<file path="config.mk">
export PLATFORM = ihp-sg13g2
export DESIGN_NAME = unidade_busca
export DESIGN_NICKNAME = d
export VERILOG_FILES = /design/src/rtl/busca_pkg.sv /design/src/rtl/contador_pc.sv /design/src/rtl/unidade_busca.sv
export SDC_FILE = /design/constraint.sdc
export NUM_CORES = 1
export LEC_CHECK = 0
export BUFFER_PORTS_ARGS = -buffer_cell sg13g2_buf_2
export CAP_MARGIN = 20
export CORE_MARGIN = 20
export CORE_UTILIZATION = 42
export CTS_CLUSTER_SIZE = 4
export DETAILED_ROUTE_END_ITERATION = 12
export HOLD_SLACK_MARGIN = 0.06
export PLACE_DENSITY = 0.76
export SLEW_MARGIN = 40
export SYNTH_ARGS = -nofsm -noshare
export SYNTH_HDL_FRONTEND = slang
export SYNTH_SLANG_ARGS = --single-unit
</file>
<file path="constraint.sdc">
create_clock -name clk -period 0.9 [get_ports clk]
set_clock_uncertainty 0.15 [all_clocks]
set_input_delay 0.18 -clock clk [delete_from_list [all_inputs] [get_ports clk]]
set_output_delay 0.18 -clock clk [all_outputs]
set_load 0.005 [all_outputs]
</file>
<file path="src/rtl/busca_pkg.sv">
// Shared definitions for the instruction fetch unit: FSM encoding and reset constants.
// BUSCA_TIMEOUT_EN adds the ERRO state and the fetch-timeout limit.
package busca_pkg;

`ifdef BUSCA_TIMEOUT_EN
    typedef enum logic [1:0] {
        OCIOSO  = 2'd0,
        BUSCA   = 2'd1,
        ENTREGA = 2'd2,
        ERRO    = 2'd3
    } estado_t;
`else
    typedef enum logic [1:0] {
        OCIOSO  = 2'd0,
        BUSCA   = 2'd1,
        ENTREGA = 2'd2
    } estado_t;
`endif

    localparam logic [7:0] PC_RESET    = 8'h00;
    localparam logic [7:0] INSTR_NOP   = 8'h00;
    localparam logic [3:0] TIMEOUT_MAX = 4'd15;

endpackage

</file>
<file path="src/rtl/contador_pc.sv">
// Program counter register with increment / taken-branch select.
module contador_pc
    import busca_pkg::*;
(
    input  logic       clk,
    input  logic       reset,
    input  logic       carrega,
    input  logic       desvia,
    input  logic [7:0] alvo,
    output logic [7:0] pc
);

    logic [7:0] pc_q, pc_d;

    always_comb begin
        pc_d = pc_q;
        if (carrega) begin
            // 8-bit add wraps 0xFF to 0x00
            pc_d = desvia ? alvo : pc_q + 8'd1;
        end
    end

    always_ff @(posedge clk or posedge reset) begin
        if (reset) begin
            pc_q <= PC_RESET;
        end else begin
            pc_q <= pc_d;
        end
    end

    assign pc = pc_q;

endmodule

</file>
<file path="src/rtl/unidade_busca.sv">
// Instruction fetch unit: single outstanding fetch, hands one instruction at a time to controleUnit.
// Define BUSCA_TIMEOUT_EN to enable the fetch-timeout counter and the sticky ERRO state.
module unidade_busca
    import busca_pkg::*;
(
    input  logic       clk,
    input  logic       reset,
    output logic [7:0] mem_addr,
    output logic       mem_req,
    input  logic       mem_ack,
    input  logic [7:0] mem_data,
    output logic [7:0] instru,
    output logic       instru_valida,
    input  logic       escritaPC,
    input  logic       pula,
    input  logic       comparador,
    input  logic [7:0] alvo,
    output logic [7:0] pc,
    output logic       erro_busca
);

    estado_t    estado_q, estado_d;
    logic [7:0] instru_q;
    logic       carrega;

    assign carrega = (estado_q == ENTREGA) && escritaPC;

    contador_pc u_contador_pc (
        .clk     (clk),
        .reset   (reset),
        .carrega (carrega),
        .desvia  (pula & comparador),
        .alvo    (alvo),
        .pc      (pc)
    );

`ifdef BUSCA_TIMEOUT_EN
    logic [3:0] espera_q, espera_d;

    // Counts consecutive BUSCA cycles without an ack; cleared whenever BUSCA is left or acked.
    assign espera_d = ((estado_q == BUSCA) && !mem_ack) ? espera_q + 4'd1 : 4'd0;

    always_ff @(posedge clk or posedge reset) begin
        if (reset) begin
            espera_q <= 4'd0;
        end else begin
            espera_q <= espera_d;
        end
    end
`endif

    always_ff @(posedge clk or posedge reset) begin
        if (reset) begin
            estado_q <= OCIOSO;
            instru_q <= INSTR_NOP;
        end else begin
            estado_q <= estado_d;
            if ((estado_q == BUSCA) && mem_ack) begin
                instru_q <= mem_data;
            end
        end
    end

    always_comb begin
        estado_d = estado_q;
        unique case (estado_q)
            OCIOSO:  estado_d = BUSCA;
            BUSCA: begin
                if (mem_ack) begin
                    estado_d = ENTREGA;
                end
`ifdef BUSCA_TIMEOUT_EN
                // The 15th unanswered cycle gives up
                else if (espera_q == TIMEOUT_MAX - 4'd1) begin
                    estado_d = ERRO;
                end
`endif
            end
            ENTREGA: begin
                if (escritaPC) begin
                    estado_d = BUSCA;
                end
            end
            default: estado_d = estado_q;
        endcase
    end

    always_comb begin
        mem_req       = (estado_q == BUSCA);
        mem_addr      = pc;
        instru_valida = (estado_q == ENTREGA);
        instru        = instru_q;
`ifdef BUSCA_TIMEOUT_EN
        erro_busca    = (estado_q == ERRO);
        if (estado_q == ERRO) begin
            instru = INSTR_NOP;
        end
`else
        erro_busca    = 1'b0;
`endif
    end

endmodule

</file>
==> metrics.txt, run 1 <==
outcome finished, violations left; failing checks setup timing; Reg clk slew, reported paths 60 ps; top post-synthesis cells by area dfrbpq_1 52%, mux2_1 8.6%, o21ai_1 7.0%; drc violations 0; CTS tree done; full die area 10660 um2; most numerous cell in the Yosys netlist dfrbpq_1; CP Capture Type register; Worst EP required 830 ps; crit-path cells nand4_1 > buf_2 > o21ai_1 > a21oi_1 > nor2b_1; most frequent cells after synthesis 18 x dfrbpq_1, 13 x o21ai_1, 10 x buf_1; Slew @ Worst Pin 173.3 ps; GR Overflow Total 0; Reg2Reg Depth 5; Detailed Route WL 5.132 mm; layout cell share with drive strength beyond 1 44.83%; number of antenna-violating nets in the routed design 0; f_max 951.6 MHz; Synth Net Count 122; P_leak 85.55 nW; Power, Total 2.777 mW; crit-path max cell delay 210 ps; Vias 1100; register area share after synthesis 52.49%; Mean Syn Cell Area 16.80 um2; mapped cell area 1680 um2; post-DR vias/cell 5.419; CP Launch Type register; register bit total from synthesis 18; H-tree depth 2; final-report hold violation count 0; Final Cell Area 2954 um2; Hold Path Class in2reg; routed wl Metal3 2.236 mm; wire per inst 25.28 um; Skew-Pair Late Insertion Delay 190 ps; DRT Pass-1 Iters 4; cell taking the most area after synthesis dfrbpq_1; Synth Instances 100; fin crit share 116.8%; n_taps 0; relative slew slack 93.09%; Die Span Y 103.3 um; # Max-Cap Violations 0; CTS buffer count 5; largest net degree at the start of global routing 9; hold path start alvo[0]; Synth top area share 52.49%; GRT Util Overall 6.550%; worst setup margin -150.9 ps; RePlAce Congestion 0.5613; slowest CP cell dfrbpq_2; Crit Path Category reg2reg; Final Setup Violations 23; CTS root buf buf_2; fin. max-slew vios 0; DP Area 2339 um2; vias in the first global route 1071; flop-to-flop setup slack -150 ps; clock sink count 18; worst hold stages 3; Core ar. 3803 um2; Top Ports 49; PwrDens 940.0 nW/um2; Synth cell types 23; IR drop worst, VDD 9.238 mV; R2R Path End u_contador_pc.pc[7]$_DFFE_PP0P_; CP Max Fanout 3; routed wl Metal4 238 um; first-pass GRT wire length 7.365 mm; initial DRC count 77; initial antenna violation count 0; Final nets 225; Routed Metal2 length 2.658 mm; Post-synth top flop dfrbpq_1; RSZ-0062 raised after global routing true; IO Port Bufs 47; max-fanout violation count 0; Syn-to-layout area delta 75.81%; Final min period 1051 ps; synth warn 1; die width 103.3 um; Max Buffers Root-to-Sink 2; Antenna Cells 0; top layer in use Metal4; WHS Endpoint u_contador_pc.pc[0]$_DFFE_PP0P_; Initial Util 44.18%; Cell Rows 16; DPL Wire Length 3.638 mm; Hold WS 78.91 ps; R2R Path Start u_contador_pc.pc[4]$_DFFE_PP0P_; CP arrival 980 ps
where the power goes:
| part | internal, mW | switching, mW |
|---|---|---|
| Clock | 0.117 | 0.179 |
| Sequential | 1.41 | 0.103 |
| Combinational | 0.628 | 0.340 |
| Total | 2.16 | 0.621 |
stage by stage:
stage / setup WS (ps) / util, % / TNS, ps / std cells
after detailed placement: -100.7 / 61.50 / -700.0 / 167
final: -150.9 / 77.67 / -1845 / 203
after floorplan: -78.20 / - / -169.3 / 100
after CTS: -121.3 / 71.33 / -959.5 / 192
after global placement: -54.00 / 61.50 / -307.5 / 167
after global routing: -230.3 / 77.67 / -3078 / 203
layout by cell type, fill, tap and decap left out, types with 2 or more instances in the layout:
cell	count
and2_1	2
buf_4	3
dfrbpq_1	10
nor3_1	3
buf_2	52
dfrbpq_2	8
buf_1	30
nor4_1	3
nand4_1	2
a21oi_2	4
a22oi_1	2
a21oi_1	3
nor2b_1	2
nor2_1	6
mux2_1	8
nand2_2	2
buf_8	17
dlygate4sd3_1	10
nand2_1	5
a21o_1	3
inv_1	7
o21ai_1	13
critical path: cells and delay by family (launching register included):
family                 cells  cell delay, ps
AO/OA/AOI/OAI              2             220
buffers and inverters      1             130
flip-flops                 1             210
AND/OR/NAND/NOR            2             220
cell families after synthesis:
group                  synth area share (%)
muxes                                 8.640
other                                0.4320
and+or+nand+nor                       17.06
DFF                                   52.49
buffers and inverters                 7.020
AOI/OAI and AO/OA                     14.36
cell type report:
type                    instances  area (um2)
repair buffers                108        1266
flip-flops and latches         18       896.3
fillers                       156       849.1
multi-input cells              64       700.4
clock buffers                   5       45.36
inverters                       5       27.22
clock inverters                 2       10.89
tie cells                       1       7.258
routing by layer:
metal	global-route usage [%]	vias up
Metal4	0	0
Metal3	9.535	44
Metal1	-	556
Metal2	17.79	500
Metal5	0	-
state kept, by name (all words and copies together), names as in the netlist:
register          count
instru                8
estado_q              2
u_contador_pc.pc      8
worst max-delay path by stage:
stage	start	slack, ps	depth (start not counted)	to
final	u_contador_pc.pc[4]$_DFFE_PP0P_	-150	5	u_contador_pc.pc[7]$_DFFE_PP0P_
after global routing	u_contador_pc.pc[4]$_DFFE_PP0P_	-230	5	u_contador_pc.pc[7]$_DFFE_PP0P_
after CTS	u_contador_pc.pc[5]$_DFFE_PP0P_	-120	5	u_contador_pc.pc[7]$_DFFE_PP0P_
after detailed placement	u_contador_pc.pc[3]$_DFFE_PP0P_	-100	5	u_contador_pc.pc[7]$_DFFE_PP0P_
after global placement	comparador	-50	5	u_contador_pc.pc[6]$_DFFE_PP0P_
after floorplan	u_contador_pc.pc[0]$_DFFE_PP0P_	-80	4	u_contador_pc.pc[7]$_DFFE_PP0P_
what timing repair did:
item,in CTS,in global routing
setup buffers,9,15
endpoints found under the hold margin,11,0
pin swaps,8,15
hold buffers,11,0
resized for setup,18,24
gates cloned,0,0
endpoints found under the setup margin,34,35
(Power assumes the default switching activity.)
==> run 2, diff against run 1 <==
- ABC_AREA: default -> 1
==> metrics.txt, run 2 <==
outcome finished, violations left; failing checks setup timing; commonest non-fill, non-tap cell in the layout buf_2; Top Ports 49; Max Buffers Root-to-Sink 2; synth warn 1; P_leak 68.49 nW; number of antenna-violating nets in the routed design 0; Hold Path Class in2reg; area occupied by multi-input gates 635.0 um2; flop-to-flop setup slack -190 ps; relative slew slack 92.60%; DRT Pass-1 Iters 4; initial antenna violation count 0; Vias 1125; Synth cell types 22; # Max-Cap Violations 0; Mean Syn Cell Area 16.33 um2; Core Util, Final 83.95%; initial DRC count 113; IR drop worst, VDD 19.19 mV; pre-CTS WS -90.24 ps; fin crit share 121.2%; Slew @ Worst Pin 185.6 ps; RSZ-0062 raised after global routing true; mapped cell area 1649 um2; first-pass GRT wire length 6.926 mm; worst hold stages 5; n_taps 0; final-report hold violation count 0; CTS root buf buf_2; worst setup margin -190.8 ps; Die Span Y 102.7 um; Setup TNS -1982 ps; vias in the first global route 1054; most frequent cells after synthesis 18 x dfrbpq_1, 14 x nand2_1, 13 x inv_1; Initial Util 46.62%; Synth Instances 101; most frequent cells in the layout 50 x buf_2, 34 x buf_1, 16 x buf_8; Core ar. 3538 um2; CP arrival 1000 ps; die width 102.7 um; wire per inst 27.14 um; R2R Path End u_contador_pc.pc[5]$_DFFE_PP0P_; Synth top area share 53.47%; H-tree depth 2; register area share after synthesis 53.47%; full die area 10540 um2; CP Launch Type register; post-DR vias/cell 5.435; Reg clk slew, reported paths 60 ps; cell taking the most area after synthesis dfrbpq_1; DPL Wire Length 3.359 mm; CP Max Fanout 4; Crit Path Category reg2reg; most numerous cell in the Yosys netlist dfrbpq_1; Final Setup Violations 20; CTS tree done; fin. max-slew vios 0; Final min period 1091 ps; PwrDens 1397 nW/um2; register bit total from synthesis 18; Detailed Route WL 5.617 mm; CP Capture Type register; clock sink count 18; top post-synthesis cells by area dfrbpq_1 53%, mux2_1 8.8%, nand2_1 6.2%; fill count 125; RePlAce Congestion 0.5353; layout cell share with drive strength beyond 1 45.41%; f_max 916.7 MHz; Worst EP required 810 ps; R2R Path Start u_contador_pc.pc[1]$_DFFE_PP0P_; Skew-Pair Late Insertion Delay 190 ps; CTS buffer count 5; Register Area 898.1 um2; Syn-to-layout area delta 80.09%; GR Overflow Total 0; WHS Endpoint u_contador_pc.pc[6]$_DFFE_PP0P_; Post-synth top flop dfrbpq_1; Synth Net Count 123; drc violations 0; GRT Util Overall 6.114%; largest net degree at the start of global routing 9; IO Port Bufs 47; hold path start alvo[6]; max-fanout violation count 0; Reg2Reg Depth 6; Antenna Cells 0; Cell Rows 15; Final nets 228
## run 2: cell types whose count changed after synthesis, moves of 3 or more
cell	before	now
o21ai_1	13	4
nor2_1	6	2
inv_1	5	13
nand2_1	6	14
and2_1	3	0
a22oi_1	2	5
a21o_1	3	0
## run 2: through the flow
stage               total power, mW  cell area [um2]  hold WS (ps)  std cells
global route                  4.373             2970         83.09        207
CTS                           3.547             2667        -11.73        200
detailed placement            2.964             2223         146.9        166
finish                        4.149             2970         87.76        207
floorplan                     2.306             1666         113.4        101
global placement              2.912             2223         142.0        166
## run 2: worst max path at each step
stage / start / end / slack (ps) / cells past startpoint
floorplan: u_contador_pc.pc[0]$_DFFE_PP0P_ / u_contador_pc.pc[6]$_DFFE_PP0P_ / -30 / 7
finish: u_contador_pc.pc[1]$_DFFE_PP0P_ / u_contador_pc.pc[5]$_DFFE_PP0P_ / -190 / 6
global placement: comparador / u_contador_pc.pc[2]$_DFFE_PP0P_ / -60 / 7
global route: estado_q[1]$_DFFE_PP0P_ / u_contador_pc.pc[2]$_DFFE_PP0P_ / -240 / 5
CTS: estado_q[1]$_DFFE_PP0P_ / instru_valida / -110 / 3
detailed placement: u_contador_pc.pc[2]$_DFFE_PP0P_ / u_contador_pc.pc[7]$_DFFE_PP0P_ / -90 / 6
## run 2: routing by layer
| layer | wire length, um | GRT usage [%] | vias to the layer above |
|---|---|---|---|
| Metal5 | 0 | 0 | - |
| Metal1 | - | - | 546 |
| Metal4 | 608 | 0.2286 | 0 |
| Metal3 | 1907 | 7.933 | 78 |
| Metal2 | 3101 | 17.65 | 501 |
## run 2: kinds of logic (layout without fill, tap and decap cells)
| group | after synthesis | count (layout) | share of synthesized area [%] |
|---|---|---|---|
| AOI/OAI and AO/OA | 17 | 17 | 9.891 |
| DFF | 18 | 18 | 53.47 |
| buffers and inverters | 26 | 132 | 10.56 |
| other | 1 | 1 | 0.4401 |
| and+or+nand+nor | 31 | 31 | 16.83 |
| muxes | 8 | 8 | 8.802 |
## run 2: what timing repair did
| action | 4_1_cts | 5_1_grt |
|---|---|---|
| setup buffers | 13 | 9 |
| gates resized for setup | 19 | 29 |
| setup endpoints to repair | 23 | 32 |
| pin swaps | 4 | 4 |
| hold buffers | 13 | 2 |
| endpoints found under the hold margin | 15 | 1 |
## run 2: final cells by class
class	count	share of cell area (%)
repair buffers	109	42.76
flip-flops and latches	18	30.24
multi-input cells	56	21.38
inverters	15	3.238
clock buffers	6	1.772
clock inverters	2	0.3665
tie cells	1	0.2443
## run 2: power breakdown
| group | switching [mW] | internal [mW] |
|---|---|---|
| Clock | 0.184 | 0.130 |
| Combinational | 0.763 | 1.27 |
| Sequential | 0.187 | 1.62 |
| Total | 1.13 | 3.01 |
## run 2: critical path, cell delays in order, from the launching register on
cell and delay, ps:
dfrbpq_2 220, nand2_2 70, nor3_2 140, nand3_1 160
buf_1 110, a21oi_2 60, a22oi_1 60
